## config.mk

```make
export PLATFORM = asap7
export DESIGN_NAME = pipeline_sequencer
export DESIGN_NICKNAME = d
export VERILOG_FILES = /design/src/rtl/pipeline_sequencer.sv
export SDC_FILE = /design/constraint.sdc
export NUM_CORES = 1
export LEC_CHECK = 0
export ABC_AREA = 0
export BUFFER_PORTS_ARGS = -buffer_cell BUFx4_ASAP7_75t_R
export CAP_MARGIN = 40
export CORE_ASPECT_RATIO = 0.9
export CORE_MARGIN = 1
export CORE_UTILIZATION = 40
export CORNER = BC
export CTS_CLUSTER_DIAMETER = 20
export DETAILED_ROUTE_END_ITERATION = 7
export GPL_TIMING_DRIVEN = 0
export PLACE_DENSITY = 0.65
export RECOVER_POWER = 50
export SLEW_MARGIN = 20
export SYNTH_ARGS = -nofsm -noshare
export SYNTH_HDL_FRONTEND = slang
export SYNTH_SLANG_ARGS = --single-unit
```

## constraint.sdc

```tcl
# times in ps, capacitances in fF
create_clock -name clk -period 1070 [get_ports clk]
set_clock_uncertainty 20 [all_clocks]
set_input_delay 267.5 -clock clk [delete_from_list [all_inputs] [get_ports clk]]
set_output_delay 267.5 -clock clk [all_outputs]
set_load 5 [all_outputs]
```

## src/rtl/pipeline_sequencer.sv

```systemverilog
// pipeline_sequencer: run/drain/dump/halt control with load-use and branch hazard handling
module pipeline_sequencer (
  input  logic        clk,
  input  logic        rst,
  input  logic        start,
  input  logic        end_d,
  input  logic        mem_read_e,
  input  logic [4:0]  rs_d,
  input  logic [4:0]  rt_d,
  input  logic [4:0]  rt_e,
  input  logic        branch_taken_d,
  input  logic        jump_d,
  input  logic        dump_ready,
  output logic        pc_en,
  output logic        stall_f,
  output logic        stall_d,
  output logic        flush_d,
  output logic        flush_e,
  output logic        dump_valid,
  output logic [8:0]  dump_addr,
  output logic        halted,
  output logic [31:0] cycle_count
);
  localparam logic [2:0] IDLE  = 3'd0;
  localparam logic [2:0] RUN   = 3'd1;
  localparam logic [2:0] DRAIN = 3'd2;
  localparam logic [2:0] DUMP  = 3'd3;
  localparam logic [2:0] HALT  = 3'd4;
  logic [2:0]  state_q, state_d;
  logic [1:0]  drain_q, drain_d;
  logic [8:0]  addr_q, addr_d;
  logic        valid_q, valid_d;
  logic        halted_q, halted_d;
  logic [31:0] cycle_q, cycle_d;
  logic        load_use, run, drain, redirect;
  assign load_use = mem_read_e && (rt_e != 5'd0) && (rt_e == rs_d || rt_e == rt_d);
  assign run      = !rst && state_q == RUN;
  assign drain    = !rst && state_q == DRAIN;
  assign redirect = branch_taken_d || jump_d || end_d;
  assign pc_en    = run && !load_use;
  assign stall_f  = run && load_use;
  assign stall_d  = run && load_use;
  assign flush_e  = run && load_use;
  assign flush_d  = (run && !load_use && redirect) || drain;
  assign dump_valid  = valid_q;
  assign dump_addr   = valid_q ? addr_q : 9'd0;
  assign halted      = halted_q;
  assign cycle_count = cycle_q;
  // next-state: sequencing, drain countdown, dump address walk and saturating cycle count
  always_comb begin
    state_d  = state_q;
    drain_d  = drain_q;
    addr_d   = addr_q;
    valid_d  = valid_q;
    halted_d = halted_q;
    cycle_d  = cycle_q;
    case (state_q)
      IDLE: if (start) begin
        state_d = RUN;
        cycle_d = '0;
      end
      RUN: begin
        cycle_d = cycle_q + {31'd0, ~&cycle_q};
        if (end_d && !load_use) begin
          state_d = DRAIN;
          drain_d = 2'd0;
        end
      end
      DRAIN: begin
        cycle_d = cycle_q + {31'd0, ~&cycle_q};
        drain_d = drain_q + 2'd1;
        if (drain_q == 2'd3) begin
          state_d = DUMP;
          addr_d  = 9'd0;
          valid_d = 1'b1;
        end
      end
      DUMP: if (dump_ready) begin
        if (addr_q == 9'd511) begin
          state_d  = HALT;
          valid_d  = 1'b0;
          halted_d = 1'b1;
        end else addr_d = addr_q + 9'd1;
      end
      default: ;
    endcase
  end
  // state registers with immediate asynchronous reset
  always_ff @(posedge clk or posedge rst) begin
    if (rst) begin
      state_q  <= IDLE;
      drain_q  <= 2'd0;
      addr_q   <= 9'd0;
      valid_q  <= 1'b0;
      halted_q <= 1'b0;
      cycle_q  <= 32'd0;
    end else begin
      state_q  <= state_d;
      drain_q  <= drain_d;
      addr_q   <= addr_d;
      valid_q  <= valid_d;
      halted_q <= halted_d;
      cycle_q  <= cycle_d;
    end
  end
endmodule

```

==> metrics.csv, run 1 <==
stage,metric,value,unit
detailed_routing,highest metal used,M5,
logic_synthesis,Async SR Flop Fraction,100,%
worst_setup_path,CP startpoint,rst,
clock_tree,Post-CTS Setup Bufs,0,
logic_synthesis,"top cells by area, synth","DFFASRHQNx1 (38%), OR4x1 (4.7%), INVx1 (4.6%)",
timing,Worst Max-Slew Pin Slew,320,ps
cells_and_area,# nets final,505,
worst_setup_path,critical path arrival,498,ps
cells_and_area,Multi-input gate area,25.9,um2
logic_synthesis,synthesized area,48.0,um2
cells_and_area,final antenna diode count,0,
clock_tree,root buffer cell,BUFx4,
placed_design,Final GP Congestion,0.561,
placed_design,DP Area,59.4,um2
placed_design,dpl hpwl,811,um
clock_tree,post_cts resized,0,
detailed_routing,Via density,6.97,
clock_tree,worst skew pair latency,44,ps
min_path,start point of the worst hold path,halted,
logic_synthesis,Yosys warning total,1,
power_and_ir_drop,sequential power share,47.5,%
floorplan,I/O pins,71,
power_and_ir_drop,VDD IR max,0.601,mV
clock_tree,clock tree buffer depth,2,
logic_synthesis,Mean Syn Cell Area,0.134,um2
cells_and_area,# fillers,653,
timing,Final Critical Period,785,ps
status,violated checks,"max-capacitance violations, max-slew violations",
detailed_routing,vias,3888,
flow_run,Max Cap Violations,1,
power_and_ir_drop,Cell Int Power,71.9,uW
detailed_routing,first drt pass iteration count,3,
logic_synthesis,leading area contributor after synthesis,DFFASRHQNx1,
floorplan,Placement Rows,38,
worst_setup_path,Crit Path Max Fanout,50,
timing,total negative slack,0,ps
grt,gr ovfl total,0,
logic_synthesis,post-synth top area share,37.9,%
clock_tree,TritonCTS Buffers,5,
status,status,finished with violations,
cells_and_area,Storage cell area,18.2,um2
power_and_ir_drop,Sw Share,28.3,%
floorplan,Die W,13.5,um
detailed_routing,per-cell routed wire length,1.90,um
logic_synthesis,register bit total from synthesis,48,
power_and_ir_drop,Clk network pwr share,40.4,%
clock_tree,H-tree lvl count,2,
grt,Total GRT Usage,7.82,%
detailed_routing,M2 Wirelength,408,um
power_and_ir_drop,Leak,0.0387,uW
power_and_ir_drop,P_sw,28.5,uW
min_path,Hold Crit Class,flip-flop to flip-flop,
logic_synthesis,Post-Synthesis Cells,358,
logic_synthesis,Cell variety after synth,41,
cells_and_area,share of cells above drive strength 1,32.4,%
timing,RSZ-0062 raised after global routing,no,
cells_and_area,P&R area growth vs syn,25.5,%
floorplan,CORE AREA,118,um2
detailed_routing,WL M3,516,um
placed_design,Port Buffers,70,
detailed_routing,Routed Wire Length,1.06,mm
worst_setup_path,CP startpoint kind,primary input,
floorplan,die footprint,168,um2
detailed_routing,final antenna-violating net count,0,
grt,largest net degree at the start of global routing,51,
worst_setup_path,kind of critical path,primary input to output port,
worst_setup_path,CP Capture Type,output port,
power_and_ir_drop,Comb pwr share,12.0,%
worst_setup_path,required time of the critical path,783,ps
timing,Final Max Slew Viols,8,
timing,Max Clk Rate,1.27,GHz
clock_tree,"Hold-fix buffers, CTS",0,
power_and_ir_drop,Pwr Density,1670,mW/mm2
timing,Max-Slew Margin vs Limit,-0.119,%
timing,final number of hold-violating endpoints,0,
floorplan,die height,12.4,um
detailed_routing,M4 Wirelength,107,um
timing,Final setup viols,0,
clock_tree,CTS tree,done,
worst_setup_path,RR Startpoint,cycle_count[1],
logic_synthesis,post-synthesis sequential area ratio,37.9,%
floorplan,initial core utilization,40.6,%
detailed_routing,DRC,0,
detailed_routing,initial DRC count,67,
clock_tree,clk slew on worst S/H paths,20,ps
grt,number of global-route vias before repair,3564,
logic_synthesis,main flop type after synthesis,DFFASRHQNx1,
clock_tree,CTS Sinks,48,
grt,first-pass GRT wire length,1.69,mm
cells_and_area,Finished Cell Area,60.2,um2
timing,post-route clock period utilization,73.4,%
## cell families after synthesis
logic type	Yosys count	share of synthesized area [%]
xor gates and xnor gates	11	3.68
other	1	0.0912
buffers and inverters	70	8.00
and+or+nand+nor	151	30.5
DFF	48	37.9
AOI/OAI and AO/OA	77	19.8
## metal layers
metal / GRT usage [%] / vias up
M2: 17.5 / 2162
M4: 3.44 / 30
M6: 0 / 0
M7: 0 / -
M5: 2.01 / 0
M1: - / 1468
M3: 15.5 / 228
## metrics by stage
step | util, % | setup slack [ps] | power [uW] | hold WS (ps) | instances
floorplan | - | 314 | 56.9 | 16.0 | 405
CTS | 51.0 | 337 | 101 | 17.8 | 558
detailed placement | 50.3 | 338 | 61.2 | 17.5 | 551
global route | 51.0 | 269 | 103 | 19.3 | 558
global placement | 50.3 | 275 | 61.2 | 17.4 | 551
finish | 51.0 | 285 | 100 | 17.6 | 558
## power by group through the flow
stage	registers [uW]	clock network (uW)	logic, uW
global placement	49.2	0	12.0
floorplan	49.1	0	7.75
global route	47.7	43.0	12.7
detailed placement	49.1	0	12.1
CTS	47.6	41.1	12.1
finish	47.7	40.6	12.1
## area by class of cell
type                       count  area share (%)
multi-input combinational    239            43.0
sequential                    48            30.2
timing repair buffer          70            11.9
inverter                      51            3.73
tap                           76            3.68
tie                           48            3.49
buffer                        19            2.64
clock buffer                   7            1.36
## synthesized netlist by cell type, types with 2 or more instances
master and count:
OR3x2 5, AND2x2 9, XOR2x2 10, AND5x1 6, BUFx3 3, AOI211x1 5
OR3x1 21, AND3x1 13, INVx1 50, AOI21x1 11, NOR2x1 25, AO221x1 2
OR5x1 14, NAND2x1 17, OAI21x1 15, NOR3x1 3, OA211x2 5, DFFASRHQNx1 48
OR2x2 7, OR4x1 22, BUFx4f 2, OA21x2 13, BUFx2 13, AO21x1 14
AND4x1 6, OAI22x1 2, AO31x2 3
## cells in the final DEF, fill, tap and decap left out, drive strengths merged
cell type / n
AND2: 9
AND3: 13
AND4: 6
AND5: 6
AO21: 15
AO211: 1
AO221: 2
AO31: 3
AO32: 1
AO33: 1
AOI21: 11
AOI211: 5
AOI221: 1
BUF: 96
DFFASRHQN: 48
INV: 51
NAND2: 17
NAND3: 1
NOR2: 25
NOR3: 3
OA21: 13
OA211: 5
OA22: 1
OA31: 1
OAI21: 15
OAI22: 2
OR2: 8
OR3: 26
OR4: 23
OR5: 14
TIEHI: 48
XNOR2: 1
XOR2: 10
## sequential cells by signal, summed over array words and instances, names as in the netlist
name	flops
cycle_count	32
drain_q	2
halted	1
dump_valid	1
state_q	3
addr_q	9
## critical path, cell delays in order
cell	delay [ps]
BUFx4	16
INVx1	118
AND5x1	48
AO32x1	21
BUFx4	23
## final timing paths
path / cells past startpoint / end / slack (ps)
min in group asynchronous: 2 / drain_q[1] / 283
max: 5 / flush_d / 285
min reg2reg: 1 / halted / 18
min: 1 / halted / 18
max reg2reg: 7 / cycle_count[7] / 800
max in group asynchronous: 2 / cycle_count[25] / 694
(Power assumes the default switching activity.)
==> run 2: changes to the inputs <==
- ABC_AREA: 0 -> 1
- PLACE_DENSITY: 0.65 -> 0.67
- clock period: 1070 -> 630 ps (I/O delays scaled with it)
==> run 2 against run 1 <==
Net effect: the flow now finishes without violations; combinational power grew to 15 times the previous value; final cell count is 3.8% higher; largest power group is now combinational cells; critical endpoint is now stall_f; core utilization is 0.055 points higher; total power grew to 3.7 times the previous value; via count is 13% lower; flip-flop and latch count stayed put; critical path depth is 1 higher.
==> metrics.csv, run 2 <==
stage,metric,value,unit
status,status,"complete, no violations",
clock_tree,root buffer cell,BUFx4,
worst_setup_path,Max stage delay on crit path,59,ps
placed_design,Port Buffers,70,
min_path,Hold Path Stages,1,
clock_tree,H-tree lvl count,2,
timing,Worst Max-Slew Pin Slew,166,ps
clock_tree,CTS tree,done,
clock_tree,post_cts resized,0,
clock_tree,"Hold-fix buffers, CTS",0,
placed_design,dpl hpwl,727,um
detailed_routing,final antenna-violating net count,0,
logic_synthesis,Mean Syn Cell Area,0.132,um2
grt,number of global-route vias before repair,3305,
cells_and_area,max FFs per register,32,
timing,Final setup viols,0,
timing,final number of hold-violating endpoints,0,
min_path,Hold Crit Class,flip-flop to flip-flop,
worst_setup_path,worst-path cell chain,"BUFx4, INVx2, AND3x1, AND2x2, BUFx2, BUFx4",
power_and_ir_drop,Pwr Density,6020,mW/mm2
floorplan,die footprint,174,um2
detailed_routing,per-cell routed wire length,1.57,um
cells_and_area,most frequent cells in the layout,"BUFx4 (75), NOR2x1 (62), INVx1 (58), DFFASRHQNx1 (48), TIEHIx1 (48)",
floorplan,die height,12.6,um
floorplan,Placement Rows,38,
flow_run,Max Cap Violations,0,
detailed_routing,highest metal used,M5,
worst_setup_path,critical path arrival,335,ps
floorplan,Die W,13.8,um
cells_and_area,P&R area growth vs syn,22.9,%
timing,total negative slack,0,ps
worst_setup_path,cell mode on critical path,BUFx4,
worst_setup_path,kind of critical path,primary input to output port,
worst_setup_path,CP Capture Type,output port,
cells_and_area,# nets final,525,
worst_setup_path,Crit Path Max Fanout,50,
worst_setup_path,CP bufs+invs,4,
logic_synthesis,post-synthesis sequential area ratio,36.4,%
detailed_routing,Routed Wire Length,910,um
logic_synthesis,Yosys warning total,1,
detailed_routing,M4 Wirelength,94,um
logic_synthesis,"count leader, synth",NOR2x1,
worst_setup_path,"delay-heaviest family, CP",buffers and inverters,
detailed_routing,M2 Wirelength,388,um
cells_and_area,"most common cell after layout, fill and taps aside",BUFx4,
logic_synthesis,Cell variety after synth,36,
detailed_routing,vias,3386,
power_and_ir_drop,Leak,0.0325,uW
logic_synthesis,synthesized area,49.9,um2
placed_design,Post-Place Cells,571,
cells_and_area,share of cells above drive strength 1,33.0,%
grt,gr ovfl total,0,
timing,Final Max Slew Viols,0,
logic_synthesis,post-synth top area share,36.4,%
clock_tree,Post-CTS Setup Bufs,0,
clock_tree,CTS Sinks,48,
power_and_ir_drop,VDD IR max,2.13,mV
worst_setup_path,CP startpoint kind,primary input,
logic_synthesis,Async SR Flop Fraction,100,%
detailed_routing,Via density,5.85,
detailed_routing,DRC,0,
timing,Final Critical Period,512,ps
timing,RSZ-0062 raised after global routing,no,
floorplan,I/O pins,71,
logic_synthesis,leading area contributor after synthesis,DFFASRHQNx1,
logic_synthesis,main flop type after synthesis,DFFASRHQNx1,
worst_setup_path,CP Depth,6,
worst_setup_path,R2R cell count,10,
floorplan,CORE AREA,120,um2
timing,Max-Slew Margin vs Limit,48.0,%
placed_design,Final GP Congestion,0.539,
logic_synthesis,Post-Synthesis Cells,378,
cells_and_area,fin cells,579,
grt,first-pass GRT wire length,1.53,mm
logic_synthesis,"top cells by area, synth","DFFASRHQNx1 (36%), NOR2x1 (11%), NAND2x1 (6.3%)",
logic_synthesis,register bit total from synthesis,48,
timing,post-route clock period utilization,81.3,%
logic_synthesis,"top cells by count, synth","NOR2x1 (60), INVx1 (59), DFFASRHQNx1 (48)",
power_and_ir_drop,total power,370,uW
detailed_routing,first drt pass iteration count,3,
detailed_routing,WL M3,403,um
clock_tree,worst skew pair latency,44,ps
floorplan,initial core utilization,41.5,%
timing,Fin Hold WS,22.1,ps
detailed_routing,initial DRC count,56,
clock_tree,clk slew on worst S/H paths,20,ps
grt,largest net degree at the start of global routing,51,
clock_tree,clock tree buffer depth,2,
clock_tree,TritonCTS Buffers,5,
worst_setup_path,required time of the critical path,453,ps
placed_design,Place WS,119,ps
timing,Max Clk Rate,1.95,GHz
grt,Total GRT Usage,6.59,%
worst_setup_path,CP max-delay cell,INVx2,
cells_and_area,final antenna diode count,0,
timing,setup slack after layout,118,ps
## run 2: cell types whose count changed after synthesis, moves of 7 or more
cell	delta
NOR2x1	+35
NAND3x1	+8
OR4x1	-22
OAI21x1	+12
NOR2x2	+11
NAND2x2	+8
BUFx2	-7
OR5x1	-13
AND2x2	+14
OR3x1	-20
NAND2x1	+19
INVx1	+9
## run 2: cell type report
| cell class | count | area (um2) |
|---|---|---|
| Tie cell | 48 | 2.10 |
| Inverter | 62 | 2.80 |
| Multi-Input combinational cell | 257 | 27.2 |
| Fill cell | 655 | 58.9 |
| Clock buffer | 7 | 0.816 |
| Buffer | 10 | 0.787 |
| Tap cell | 76 | 2.22 |
| Sequential cell | 48 | 18.2 |
| Timing Repair Buffer | 70 | 7.14 |
| Clock inverter | 1 | 0.0729 |
## run 2: cells by family (layout without fill, tap and decap cells)
kind of cell              after synthesis  in the layout  synth area share [%]
xor gates and xnor gates               13             13                  4.18
and+or+nand+nor                       175            175                  36.3
AOI/OAI and AO/OA                      69             69                  15.4
DFF                                    48             48                  36.4
buffers and inverters                  72            150                  7.68
other                                   1             48                0.0876
## run 2: per-stage QoR
stage | area (um2) | utilization [%]
floorplan | 52.0 | -
global placement | 61.4 | 51.0
detailed placement | 61.4 | 51.0
CTS | 62.3 | 51.8
global route | 61.4 | 51.0
finish | 61.4 | 51.0
## run 2: metal layers
metal / track usage [%] / up-vias
M5: 1.65 / 0
M6: 0 / 0
M7: 0 / -
M2: 15.7 / 1843
M1: - / 1376
M4: 3.21 / 28
M3: 11.9 / 139
## run 2: worst paths after layout
path / startpoint / end / slack [ps]
min in group asynchronous: rst / addr_q[2] / 130
hold reg to reg: drain_q[1] / drain_q[1] / 22
max in group asynchronous: rst / addr_q[3] / 425
hold / removal: drain_q[1] / drain_q[1] / 22
setup / recovery: rst / stall_f / 118
setup reg to reg: addr_q[0] / addr_q[6] / 344
## run 2: worst register-to-register path, stage delays in order, from the launching register on
cell and delay, ps:
DFFASRHQNx1 62, NOR2x2 17, AND3x1 22, NAND2x2 13, NOR2x1 18, NAND3x1 26, NOR2x2 15, AOI21x1 25
BUFx2 41, NAND2x2 11, OAI21x1 7
## run 2: report_power, final
| part | internal [uW] | leakage [uW] | switching (uW) |
|---|---|---|---|
| Clock | 32.7 | 0.000701 | 38.4 |
| Combinational | 73.3 | 0.0269 | 112 |
| Sequential | 91.6 | 0.00492 | 21.3 |
==> run 3: changes to the inputs <==
- ABC_AREA: 1 -> 0
- PLACE_DENSITY: 0.67 -> 0.65
- clock period: 630 -> 480 ps (I/O delays scaled with it)
==> run 3 against run 2 <==
Net effect: final area down 2.0%; core utilization is 0.092 points lower; clock power is 27% higher; sequential share of layout area grew 0.61 points.
==> metrics.csv, run 3 (synthesis results as in run 1) <==
stage,metric,value,unit
power_and_ir_drop,total power,224,uW
timing,total negative slack,0,ps
min_path,Hold Crit Class,flip-flop to flip-flop,
timing,post-route clock period utilization,91.4,%
grt,first-pass GRT wire length,1.69,mm
cells_and_area,Finished Cell Area,60.1,um2
detailed_routing,per-cell routed wire length,1.91,um
detailed_routing,WL M3,514,um
floorplan,initial core utilization,40.6,%
grt,largest net degree at the start of global routing,51,
timing,Final Critical Period,439,ps
floorplan,Placement Rows,38,
worst_setup_path,CP max-delay cell,OR5x1,
grt,number of global-route vias before repair,3564,
detailed_routing,DRC,0,
clock_tree,CTS tree,done,
cells_and_area,# fillers,653,
detailed_routing,final antenna-violating net count,0,
worst_setup_path,worst-path cell chain,"BUFx4, XOR2x2, OR5x1, AO21x1, OR5x1, INVx1, BUFx2, BUFx4",
cells_and_area,final antenna diode count,0,
placed_design,Post-Place Cells,551,
worst_setup_path,critical path arrival,299,ps
timing,RSZ-0062 raised after global routing,no,
detailed_routing,M2 Wirelength,412,um
cells_and_area,P&R area growth vs syn,25.4,%
floorplan,Die W,13.5,um
placed_design,Final GP Congestion,0.561,
power_and_ir_drop,Pwr Density,3720,mW/mm2
clock_tree,clock tree buffer depth,2,
detailed_routing,Routed Wire Length,1.06,mm
grt,gr ovfl total,0,
clock_tree,H-tree lvl count,2,
power_and_ir_drop,sequential power share,47.4,%
worst_setup_path,CP startpoint kind,primary input,
cells_and_area,share of cells above drive strength 1,32.8,%
clock_tree,post_cts resized,0,
power_and_ir_drop,VDD IR max,1.35,mV
placed_design,dpl hpwl,811,um
placed_design,Port Buffers,70,
timing,Final Max Slew Viols,0,
detailed_routing,Via density,6.96,
worst_setup_path,Crit Path Max Fanout,6,
floorplan,die height,12.4,um
floorplan,CORE AREA,118,um2
clock_tree,clk slew on worst S/H paths,20,ps
clock_tree,TritonCTS Buffers,5,
grt,Total GRT Usage,7.82,%
cells_and_area,max FFs per register,32,
status,status,"complete, no violations",
power_and_ir_drop,Leak,0.0385,uW
power_and_ir_drop,Comb pwr share,12.1,%
clock_tree,CTS Sinks,48,
worst_setup_path,CP Capture Type,output port,
detailed_routing,first drt pass iteration count,3,
timing,Max-Slew Margin vs Limit,45.7,%
timing,Final setup viols,0,
timing,final number of hold-violating endpoints,0,
floorplan,I/O pins,71,
cells_and_area,fin cells,558,
timing,Max Clk Rate,2.28,GHz
clock_tree,"Hold-fix buffers, CTS",0,
worst_setup_path,Max stage delay on crit path,35,ps
cells_and_area,# nets final,505,
timing,Worst Max-Slew Pin Slew,174,ps
clock_tree,Post-CTS Setup Bufs,0,
detailed_routing,M4 Wirelength,107,um
power_and_ir_drop,Cell Int Power,160,uW
cells_and_area,most frequent cells in the layout,"BUFx4 (75), INVx1 (49), DFFASRHQNx1 (48), TIEHIx1 (48), NOR2x1 (25)",
power_and_ir_drop,P_sw,63.6,uW
worst_setup_path,kind of critical path,primary input to output port,
clock_tree,root buffer cell,BUFx4,
worst_setup_path,required time of the critical path,340,ps
placed_design,DP Area,59.4,um2
power_and_ir_drop,Clk network pwr share,40.5,%
cells_and_area,"most common cell after layout, fill and taps aside",BUFx4,
detailed_routing,initial DRC count,54,
floorplan,die footprint,168,um2
clock_tree,worst skew pair latency,44,ps
flow_run,Max Cap Violations,0,
detailed_routing,vias,3881,
power_and_ir_drop,Sw Share,28.4,%
==> run 3: changes by cell type in the layout (fill, tap and decap cells not counted), sizes merged, moves of 13 or more <==
cell	delta
AND2	-14
NAND2	-27
NOR2	-46
OR3	+25
OR4	+23
OR5	+13
==> run 3: power groups by stage <==
stage	combinational [uW]	sequential (uW)	clock, uW
after global placement	26.7	110	0
after floorplan	17.2	109	0
after CTS	27.0	106	91.6
after global routing	28.3	106	95.9
after detailed placement	27.0	109	0
final	27.0	106	90.6
==> run 3: worst paths after layout <==
| path | startpoint | endpoint | slack, ps | depth (start not counted) |
|---|---|---|---|---|
| setup / recovery | rt_e[0] | stall_f | 41 | 8 |
| hold / removal | halted | halted | 18 | 1 |
| setup reg to reg | cycle_count[1] | cycle_count[7] | 200 | 7 |
| hold reg to reg | halted | halted | 18 | 1 |
| max in group asynchronous | rst | cycle_count[25] | 311 | 2 |
| min in group asynchronous | rst | drain_q[1] | 92 | 2 |
==> run 3: metrics by stage <==
stage / hold WS, ps / utilization [%] / setup WS [ps]
after floorplan: 16.0 / - / 19.0
after global placement: 17.4 / 50.3 / -19.6
after detailed placement: 17.5 / 50.3 / 42.6
after CTS: 17.8 / 51.0 / 41.7
after global routing: 19.3 / 51.0 / 36.7
final: 17.6 / 51.0 / 41.1
==> run 3: per-layer routing <==
| metal | GRT usage [%] | vias to the layer above | share of wire [%] |
|---|---|---|---|
| M1 | - | 1468 | - |
| M7 | 0 | - | 0 |
| M5 | 2.01 | 0 | 2.8 |
| M2 | 17.5 | 2157 | 39 |
| M6 | 0 | 0 | 0 |
| M4 | 3.44 | 30 | 10 |
| M3 | 15.5 | 226 | 48 |
==> run 3: worst max-delay path: cells and delay by family <==
family,cells,cell delay [ps]
AOI/OAI and AO/OA,1,27
xor gates and xnor gates,1,19
buffers and inverters,4,64
and+or+nand+nor,2,67
==> run 3: cell type report <==
| type | instances | area, um2 | area share, % |
|---|---|---|---|
| inverters | 51 | 2.26 | 3.76 |
| plain buffers | 19 | 1.52 | 2.52 |
| flip-flops and latches | 48 | 18.2 | 30.3 |
| clock buffers | 7 | 0.816 | 1.36 |
| multi-input cells | 239 | 25.9 | 43.0 |
| well taps | 76 | 2.22 | 3.69 |
| repair buffers | 70 | 7.14 | 11.9 |
| tie cells | 48 | 2.10 | 3.49 |
